`src/rtl/adc_stream_packetizer.sv`:
```
// adc_stream_packetizer: packs pairs of 16-bit ADC samples into 32-bit
// AXI4-Stream beats for the DMA, ending each packet with TLAST.
// Optional build macro TEST_PATTERN_EN replaces smp_data with an internal
// 16-bit counter so the DMA path can be checked without a live ADC.
module adc_stream_packetizer #(
  parameter int FIFO_DEPTH = 16,
  parameter int SIZE_W     = 32
) (
  input  logic              clk,
  input  logic              reset,
  input  logic              start,
  input  logic [SIZE_W-1:0] packet_size,
  input  logic              smp_valid,
  input  logic [15:0]       smp_data,
  output logic [31:0]       m_axis_tdata,
  output logic              m_axis_tvalid,
  input  logic              m_axis_tready,
  output logic              m_axis_tlast,
  output logic              busy,
  output logic              done,
  output logic              overflow
);

  localparam int AW = (FIFO_DEPTH > 1) ? $clog2(FIFO_DEPTH) : 1;

  typedef enum logic [1:0] {IDLE, CAPTURE, DRAIN} state_t;

  state_t            state_reg, state_next;
  logic [SIZE_W-1:0] beats_reg, wr_cnt_reg, rd_cnt_reg;
  logic              half_reg;
  logic [15:0]       low_reg;
  logic              overflow_reg, done_reg;

  logic [31:0]       mem [FIFO_DEPTH];
  logic [AW-1:0]     wr_ptr_reg, rd_ptr_reg;
  logic [AW:0]       count_reg;

  logic [SIZE_W-1:0] beats_in;
  logic [15:0]       sample;
  logic              start_ok, empty, full, pop, push, drop, pair_done;
  logic              is_last, final_hs;

  // Byte count to beat count; the two low bits never form a whole beat.
  logic unused_size;
  assign unused_size = ^packet_size[1:0];
  assign beats_in    = {2'b00, packet_size[SIZE_W-1:2]};

  assign start_ok  = start && (state_reg == IDLE) && (beats_in != '0);
  assign empty     = (count_reg == '0);
  assign full      = (count_reg == (AW+1)'(FIFO_DEPTH));
  assign pop       = !empty && m_axis_tready;
  assign pair_done = (state_reg == CAPTURE) && smp_valid && half_reg;
  // A pop in the same cycle frees a slot, so a full FIFO still accepts.
  assign push      = pair_done && (!full || pop);
  assign drop      = pair_done && full && !pop;
  assign is_last   = (rd_cnt_reg == beats_reg - SIZE_W'(1));
  assign final_hs  = pop && is_last && (state_reg == DRAIN);

`ifdef TEST_PATTERN_EN
  logic [15:0] pat_reg;
  logic        unused_smp;
  assign unused_smp = ^smp_data;

  // Test pattern counter: restarts per packet, advances per captured sample.
  always_ff @(posedge clk) begin
    if (reset || start_ok) begin
      pat_reg <= '0;
    end else if ((state_reg == CAPTURE) && smp_valid) begin
      pat_reg <= pat_reg + 16'd1;
    end
  end

  assign sample = pat_reg;
`else
  assign sample = smp_data;
`endif

  // State register.
  always_ff @(posedge clk) begin
    if (reset) state_reg <= IDLE;
    else       state_reg <= state_next;
  end

  // Next-state logic: capture until all beats are queued, then drain.
  always_comb begin
    state_next = state_reg;
    unique case (state_reg)
      IDLE:    if (start_ok) state_next = CAPTURE;
      CAPTURE: if (push && (wr_cnt_reg + SIZE_W'(1) == beats_reg)) state_next = DRAIN;
      DRAIN:   if (final_hs) state_next = IDLE;
      default: state_next = IDLE;
    endcase
  end

  // Packet bookkeeping: beat counters, sample pairing, sticky overflow, done.
  always_ff @(posedge clk) begin
    if (reset) begin
      beats_reg    <= '0;
      wr_cnt_reg   <= '0;
      rd_cnt_reg   <= '0;
      half_reg     <= 1'b0;
      low_reg      <= '0;
      overflow_reg <= 1'b0;
      done_reg     <= 1'b0;
    end else begin
      done_reg <= final_hs;
      if (start_ok) begin
        beats_reg    <= beats_in;
        wr_cnt_reg   <= '0;
        rd_cnt_reg   <= '0;
        half_reg     <= 1'b0;
        overflow_reg <= 1'b0;
      end else begin
        if ((state_reg == CAPTURE) && smp_valid) begin
          half_reg <= !half_reg;
          if (!half_reg) low_reg <= sample;
        end
        if (push) wr_cnt_reg <= wr_cnt_reg + SIZE_W'(1);
        if (drop) overflow_reg <= 1'b1;
        if (pop)  rd_cnt_reg <= rd_cnt_reg + SIZE_W'(1);
      end
    end
  end

  // FIFO storage; contents need no reset since the pointers define validity.
  always_ff @(posedge clk) begin
    if (push) mem[wr_ptr_reg] <= {sample, low_reg};
  end

  // FIFO pointers and occupancy.
  always_ff @(posedge clk) begin
    if (reset) begin
      wr_ptr_reg <= '0;
      rd_ptr_reg <= '0;
      count_reg  <= '0;
    end else begin
      if (push) wr_ptr_reg <= wr_ptr_reg + AW'(1);
      if (pop)  rd_ptr_reg <= rd_ptr_reg + AW'(1);
      unique case ({push, pop})
        2'b10:   count_reg <= count_reg + (AW+1)'(1);
        2'b01:   count_reg <= count_reg - (AW+1)'(1);
        default: count_reg <= count_reg;
      endcase
    end
  end

  // First-word-fall-through output; data forced to zero when nothing is queued.
  assign m_axis_tvalid = !empty;
  assign m_axis_tdata  = empty ? 32'h0 : mem[rd_ptr_reg];
  assign m_axis_tlast  = !empty && is_last;
  assign busy          = (state_reg != IDLE);
  assign done          = done_reg;
  assign overflow      = overflow_reg;

endmodule
```
`config.mk`:
```
export PLATFORM = ihp-sg13g2
export DESIGN_NAME = adc_stream_packetizer
export DESIGN_NICKNAME = d
export VERILOG_FILES = /design/src/rtl/adc_stream_packetizer.sv
export SDC_FILE = /design/constraint.sdc
export NUM_CORES = 1
export LEC_CHECK = 0
export BUFFER_PORTS_ARGS = -buffer_cell sg13g2_buf_2
export CELL_PAD_IN_SITES_DETAIL_PLACEMENT = 2
export CELL_PAD_IN_SITES_GLOBAL_PLACEMENT = 2
export CORE_ASPECT_RATIO = 1.25
export CORE_MARGIN = 18
export CORE_UTILIZATION = 47
export CTS_CLUSTER_SIZE = 6
export DETAILED_ROUTE_END_ITERATION = 10
export PLACE_DENSITY_LB_ADDON = 0.1
export RECOVER_POWER = 100
export SLEW_MARGIN = 20
export SYNTH_ARGS = -nofsm -noshare
export SYNTH_HDL_FRONTEND = slang
export SYNTH_SLANG_ARGS = --single-unit
```
`constraint.sdc`:
```
create_clock -name clk -period 2.05 [get_ports clk]
set_input_delay 0.1025 -clock clk [delete_from_list [all_inputs] [get_ports clk]]
set_output_delay 0.1025 -clock clk [all_outputs]
set_load 0.005 [all_outputs]
```
Word level (Yosys, flattened, before mapping) --
Memories as Yosys holds them, arrays and structs flattened. A register that Yosys moved wholly into a read port is not among the register bits. Index checks and enable logic that the tools add are counted.
Storage, ports and cells: register bits 128, memory bits (writable) 512, input port bits 53, output and inout port bits 37, word-level logic and storage cells 66, memories 1
Memory list:
- mem | depth 16, bits a word 32, rd ports 1, clocked after Yosys merged registers in 1, wr ports 1, line 34 | logic [31:0] mem [FIFO_DEPTH];
Cells by class: add/sub/neg operators 7, eq/ne operators 10, mux-type cells 10, bitwise logic cells 2, reduce and logical (&&, ||, !) cells 25
Operators by type and width (count):
- $add 32x1->32 const B | 2
- $eq 32x30->1 | 1
- $eq 32x32->1 | 1
- $mux 32 | 1
- $reduce_bool 32->1 | 1
- $sub 30x1->31 const B | 1
- $logic_and 1x1->1 | 12
- $pmux 5 s2 | 1
- $add 4x1->4 const B | 2
- $mux 4 | 2
- $mux 2 | 3
- $pmux 2 s3 | 1
- $reduce_and 3->1 | 2
- $add 5x1->5 const B | 1
- $eq 5x5->1 const B | 1
- $logic_not 5->1 | 1
- $sub 5x1->5 const B | 1
- $eq 2x1->1 const B | 2
- $eq 2x2->1 const B | 2
- $logic_not 1->1 | 4
- $ne 2x2->1 const B | 2
- $reduce_bool 2->1 | 2
- $logic_not 2->1 | 1
- $mux 1 | 2
- other kinds (4) | 5

Depth between registers and ports, before layout --
Gate-level depths: netlist of run 1.
depth after elaboration 8, depth in mapped cells 12, mapped depth without buffers 8

Worst setup path before layout of run 1 --
Ideal clock, no wire load.
path type flip-flop to flip-flop, start reg wr_cnt_reg[2], end reg state_reg[0], library setup time 0.119 ns, data arrival time 1.621 ns, required time 1.931 ns, slack 0.310 ns, stages on the path, launching flop included 13, path buffers 4, period minus slack after synthesis 1.740 ns, cells stage by stage dfrbpq_1 -> buf_4 -> and4_1 -> buf_8 -> and4_1 -> buf_2 -> nand4_1 -> buf_2 -> xnor2_1 -> or4_1 -> a221oi_1 -> nand3_1 -> a21o_1
On the way: cells in the longest elaborated chain, start to end 5
RTL lines:
- start: declaration | line 29 | logic [SIZE_W-1:0] beats_reg, wr_cnt_reg, rd_cnt_reg;
- start signal: assignment | line 118 | if (push) wr_cnt_reg <= wr_cnt_reg + SIZE_W'(1);
- $add 32x1->32 | line 89 | CAPTURE: if (push && (wr_cnt_reg + SIZE_W'(1) == beats_reg)) state_next = DRAIN;
- $eq 32x30->1 | line 89
- $logic_and 1x1->1 | line 89
- $ne 2x1->1 (no source line)
- $reduce_and 3->1 (no source line)
- end signal: assignment | line 81 | else state_reg <= state_next;
- end: declaration | line 28 | state_t state_reg, state_next;
No other way between the ends. A chain may end at the register's enable or synchronous reset.

Worst setup path in the final report of run 1 --
start reg beats_reg[0], end out m_axis_tlast
On the way: cells in the longest elaborated chain, start to end 3
RTL lines:
- start: declaration | line 29
- start signal: assignment | line 108 | beats_reg <= beats_in;
- $sub 30x1->31 | line 56 | assign is_last = (rd_cnt_reg == beats_reg - SIZE_W'(1));
- $eq 32x32->1 | line 56
- $logic_and 1x1->1 | line 150 | assign m_axis_tlast = !empty && is_last;
- end: declaration | line 18 | output logic m_axis_tlast,
No other way between the ends.

==> results of run 1 <==
[per-stage QoR]
stage / std cells / utilization / instance area [um2]
after global placement: 3234 / 0.523 / 64000
after CTS: 3425 / 0.578 / 70800
final: 3431 / 0.577 / 70600
after global routing: 3431 / 0.577 / 70600
after floorplan: 3133 / - / 62900
after detailed placement: 3234 / 0.523 / 64000
[worst paths after layout]
path                         from            to  slack, ns  cells after the start
setup reg to reg     count_reg[0]    mem[6][20]      -0.04                      9
setup / recovery     beats_reg[0]  m_axis_tlast      -0.07                     10
hold / removal    packet_size[11]  beats_reg[9]       0.08                      3
hold reg to reg        mem[11][9]    mem[11][9]       0.31                      1
[power groups by stage]
stage	sequential [mW]	combinational (mW)	clock (mW)
6_report	17.5	2.99	13.3
5_1_grt	17.5	3.25	13.9
4_1_cts	17.5	2.96	13.4
3_5_place_dp	17.6	2.84	0
3_3_place_gp	17.6	2.79	0
2_1_floorplan	17.5	2.07	0
[worst min-delay path, delay by kind of cell]
family,cells,cell delay [ns]
muxes,1,0.13
and+or+nand+nor,1,0.10
buffers and inverters,1,0.06
[cells in the mapped netlist, types with 34 or more instances]
library cell  count
dfrbpq_1        644
mux2_1          566
buf_1           217
mux4_1          152
nor2_1          128
nand2_1         100
buf_2            76
nand3_1          58
nor2b_1          58
xnor2_1          58
and2_1           53
xor2_1           52
a21oi_1          44
nand4_1          40
nor3_1           34
[kinds of logic after synthesis]
kind of cell / count (synthesis)
xor gates and xnor gates: 110
buffers and inverters: 340
DFF: 644
and+or+nand+nor: 582
muxes: 718
other: 1
AOI/OAI and AO/OA: 95
[area by class of cell]
type / count / area, um2
clock inverter: 1 / 10.9
fill: 6547 / 51800
tie: 644 / 4670
clock buffer: 129 / 5850
timing repair buffer: 482 / 4400
multi-input combinational: 1505 / 24000
inverter: 26 / 142
sequential: 644 / 31600
[timing repair]
item | 4_1_cts | 5_1_grt
gates resized for setup | 16 | 18
setup endpoints to repair | 24 | 96
pin swaps | 13 | 16
hold endpoints to repair | 75 | 0
gates cloned | 0 | 0
setup buffers | 16 | 7
hold buffers | 45 | 0
[layer usage]
metal,global-route usage,share of wire,wire [um],up-vias
Metal1,-,-,-,10741
Metal2,0.304,0.60,78100,10221
Metal3,0.160,0.39,50400,216
Metal4,0.00122,0.011,1490,5
Metal5,0,0.00018,24,-
==> metrics.cfg, run 1 <==
[final_layout]
layout_commonest_cell = tiehi
num_antenna_cells = 0
most-common-layout-cells = tiehi, dfrbpq_1, mux2_1, buf_1
area_growth_pct = 21.2
largest_reg_flops = 512
drive_above_1_share = 0.0959
fin_nets = 3481

[global_route]
grt_usage = 0.113
antenna_found_initial = 0
grt-ovfl-total = 0
grt_pass1_vias = 23564
grt_max_degree = 17
grt_pass1_wl_um = 195000

[sta]
tns_ns = -0.387
drv_fanout = 1
maxSlewViolCount = 0
timing.final.crit_share = 1.04
tightest_slew_ns = 0.544
slew-limit-headroom = 0.783
worst_hold_slack_ns = 0.0758
grt_setup_unrepaired = true
finalHoldViolCount = 0
fin_crit_ns = 2.12
finalWorstSetupSlack_ns = -0.0737
fmax_mhz = 471
finalClockSkew_ns = 0.0120
setup_viol = 21

[floorplanning]
dieArea_um2 = 151000
io_pins = 90
initial_utilization = 0.476
nWellTaps = 0
core_um2 = 122000
die_h_um = 430
die_x_um = 351
placementRows = 103

[setup_path]
worstSetupPathType = flip-flop to output pin
required_ns = 1.95
crit_arrival_ns = 2.02
cp-start-kind = flip-flop
critPathCaptureType = output pin
cpLargestDelayFamily = simple AND/OR/NAND/NOR gates
critPathMaxStageDelay_ns = 0.27
crit_buf_inv = 3
cp_cell_sequence = nor4_2, buf_2, nand4_1, buf_2, nor4_2, or2_1, nand4_1, nand4_1, nor2_1, buf_2
cp_max_fo = 5
crit_slowest_cell = nand4_1

[clock_network]
clk_path_buf_depth = 3
cts_root_buf = buf_16
clkSinkCount = 644
clkLatencyLatePin_ns = 0.36
clkTransAtPathRegs_ns = 0.02
cts_buffers = 125
cts_max_level = 4
cts_tree = done

[route]
firstDrtPassIters = 5
drcViolationCount = 0
wire_per_inst_um = 37.9
vias_per_cell = 6.17
drt_wl_total_um = 130000
ant_nets = 0
first_iter_violations = 1056
vias = 21183

[outcome]
status = finished with violations
violations = max-fanout violations, negative setup slack

[power]
intPower_mw = 27.9
switching_share = 0.174
peakVddDrop_mv = 14.6
combPwrFrac = 0.088
pwr-share-clk = 0.395
pwr_density_cell_nw_per_um2 = 479
power_leakage_nw = 3670
power_mw = 33.8
pwr-share-seq = 0.517
p_sw_mw = 5.87

[yosys]
synth_xor_area_frac = 0.0274
yosysSeqAreaShare = 0.542
synth_comb_area_leader = multiplexers
syn-cell-area_um2 = 58200
yosysWarnings = 1
synthMuxAreaShare = 0.276
ys_types = 35
avgSynthCellArea_um2 = 23.4
synth_ff_type = dfrbpq_1
synth_cells = 2490
synth_largest_area_cell = dfrbpq_1
synth-compound-area-share = 0.0166
synth_top_area_frac = 0.542
ys_top_cells_by_area = dfrbpq_1, mux2_1, mux4_1, buf_1, nor2_1
yosys.area_share.simple = 0.0906
ys_ff_latch = 644

[place]
dp_hpwl_um = 94300
pre_cts_ws_ns = -0.0521
io_buffers = 87
gp_congestion = 0.468

[flow_run]
cap_violations = 0

[min_path]
hp-class = primary input to flip-flop

Note: power is estimated with default switching activity, not from simulation.
==> run 2: changes to the inputs <==
--- a/config.mk
+++ b/config.mk
@@ -10,7 +10,7 @@
 export CELL_PAD_IN_SITES_GLOBAL_PLACEMENT = 2
 export CORE_ASPECT_RATIO = 1.25
 export CORE_MARGIN = 18
-export CORE_UTILIZATION = 47
+export CORE_UTILIZATION = 42
 export CTS_CLUSTER_SIZE = 6
 export DETAILED_ROUTE_END_ITERATION = 10
 export PLACE_DENSITY_LB_ADDON = 0.1
==> constraint.sdc (replaced) <==
create_clock -name clk -period 1.8 [get_ports clk]
set_input_delay 0.09 -clock clk [delete_from_list [all_inputs] [get_ports clk]]
set_output_delay 0.09 -clock clk [all_outputs]
set_load 0.005 [all_outputs]
==> run 2 against run 1 <==
Effect of this change:
- the flow still finishes with violations (max-fanout violations, negative setup slack)
- total power is 14% higher
- register-to-register slack worse by 0.03 ns
- routed wire length is 0.69% lower
- clock-buffer cell count stayed put
- critical path type unchanged
- critical endpoint unchanged
==> metrics.cfg, run 2 (synthesis results as in run 1) <==
[power]
pwr_density_cell_nw_per_um2 = 537  ; +12%
power_leakage_nw = 4510  ; +23%
power_mw = 38.7  ; +14%
peakVddDrop_mv = 23.2  ; +59%

[clock_network]
clkLatencyLatePin_ns = 0.37  ; about the same
cts_buffers = 125  ; unchanged
clkTransAtPathRegs_ns = 0.02  ; about the same
cts_root_buf = buf_16
cts_max_level = 4  ; unchanged
clk_path_buf_depth = 3  ; unchanged
clkSinkCount = 644  ; unchanged
cts_tree = done

[setup_path]
worstSetupPathType = flip-flop to output pin
crit_arrival_ns = 1.98  ; -0.04 ns
required_ns = 1.71  ; -0.24 ns
critPathCaptureType = output pin
cp-start-kind = flip-flop
cp_max_fo = 3  ; -2

[sta]
drv_fanout = 1  ; unchanged
finalWorstSetupSlack_ns = -0.271  ; -0.197 ns
fmax_mhz = 483
tns_ns = -3.37  ; -2.98 ns
slew-limit-headroom = 0.842  ; +0.0593
grt_setup_unrepaired = true
fin_crit_ns = 2.07
setup_viol = 119  ; +470%
timing.final.crit_share = 1.15
finalClockSkew_ns = 0.0283  ; +0.0162 ns
finalHoldViolCount = 0  ; unchanged
maxSlewViolCount = 0  ; unchanged
tightest_slew_ns = 0.396  ; -0.149 ns

[place]
placed_cells = 3305  ; +2.2%
io_buffers = 87  ; unchanged
dp_hpwl_um = 96100  ; +1.9%
gp_congestion = 0.469  ; +0.34%

[route]
drcViolationCount = 0  ; unchanged
ant_nets = 0  ; unchanged
wire_per_inst_um = 36.9  ; -2.7%
drt_wl_total_um = 129000  ; -0.69%
first_iter_violations = 978  ; -7.4%
vias = 21067  ; -0.55%
vias_per_cell = 6.01  ; -2.6%
firstDrtPassIters = 5  ; unchanged

[final_layout]
instances_no_fill = 3503  ; +2.1%
num_antenna_cells = 0  ; unchanged
drive_above_1_share = 0.115  ; +0.0192
largest_reg_flops = 512  ; unchanged
fill_cells = 7680  ; +17%
multi_input_area_um2 = 24000  ; about the same
layout_commonest_cell = tiehi
most-common-layout-cells = tiehi, dfrbpq_1, mux2_1, buf_1
fin_nets = 3553  ; +2.1%
regArea_um2 = 31600  ; about the same
area_growth_pct = 23.7

[outcome]
violations = max-fanout violations, negative setup slack
status = finished with violations

[flow_run]
cap_violations = 0  ; unchanged

[min_path]
hp-class = primary input to flip-flop

[global_route]
grt_pass1_vias = 23632  ; +0.29%
grt_max_degree = 17  ; unchanged
grt-ovfl-total = 0  ; unchanged
grt_pass1_wl_um = 192000  ; -1.5%
antenna_found_initial = 0  ; unchanged
grt_usage = 0.101  ; -0.0120

[floorplanning]
dieArea_um2 = 167000  ; +11%
io_pins = 90  ; unchanged
core_um2 = 137000  ; +12%
nWellTaps = 0  ; unchanged
initial_utilization = 0.425  ; -0.0508
die_h_um = 452  ; +5.3%
placementRows = 109  ; +5.8%
die_x_um = 369  ; +5.2%

## run 2: cell count changes in the layout (fill, tap and decap cells not counted), sizes merged
cell and change:
dlygate4sd3 +2, buf +70
## run 2: final timing paths
path,to,depth (start not counted),slack [ns],start
min,overflow,4,0.08,m_axis_tready
min reg2reg,mem[9][6],1,0.32,mem[9][6]
max,m_axis_tlast,12,-0.27,beats_reg[0]
max reg2reg,rd_cnt_reg[31],10,-0.07,count_reg[2]
## run 2: where the power goes
part | total, mW | switching [mW] | internal, mW
combinational | 3.63 | 1.78 | 1.85
clock | 15.2 | 4.79 | 10.4
sequential | 19.9 | 0.132 | 19.7
total | 38.7 | 6.71 | 32.0
## run 2: metal layers
metal,wire length [um],up-vias,track usage
Metal4,1610,0,0.00157
Metal2,76400,9995,0.271
Metal1,-,10892,-
Metal3,51100,180,0.144
Metal5,0,-,0
## run 2: area by class of cell
| type | instances | share of cell area |
|---|---|---|
| flip-flops and latches | 644 | 0.438 |
| clock inverters | 1 | 0.000151 |
| multi-input cells | 1505 | 0.333 |
| clock buffers | 129 | 0.0812 |
| inverters | 26 | 0.00196 |
| repair buffers | 554 | 0.0810 |
| tie cells | 644 | 0.0649 |
## run 2: critical path: stages (launching register included)
cell	delay (ns)
dfrbpq_2	0.18
nor4_2	0.17
buf_8	0.12
buf_1	0.06
and4_2	0.19
nand4_1	0.11
buf_2	0.12
nor3_2	0.08
xnor2_1	0.12
nor2b_2	0.13
nand3_1	0.15
nor2_2	0.09
buf_2	0.09
## run 2: per-stage QoR
| step | hold WS, ns | area, um2 | setup slack [ns] | util |
|---|---|---|---|---|
| 5_1_grt | 0.0293 | 72100 | -0.513 | 0.526 |
| 3_3_place_gp | 0.298 | 64900 | -0.0824 | 0.474 |
| 4_1_cts | 0.00240 | 71900 | -0.364 | 0.524 |
| 6_report | 0.0801 | 72100 | -0.271 | 0.526 |
| 3_5_place_dp | 0.303 | 64900 | -0.0936 | 0.474 |
| 2_1_floorplan | 0.245 | 62900 | 0.0602 | - |
## run 2: timing repair
item | 4_1_cts | 5_1_grt
setup endpoints to repair | 82 | 168
gates resized for setup | 47 | 56
endpoints found under the hold margin | 82 | 0
hold buffers | 47 | 0
pin swaps | 9 | 12
setup buffers | 10 | 12
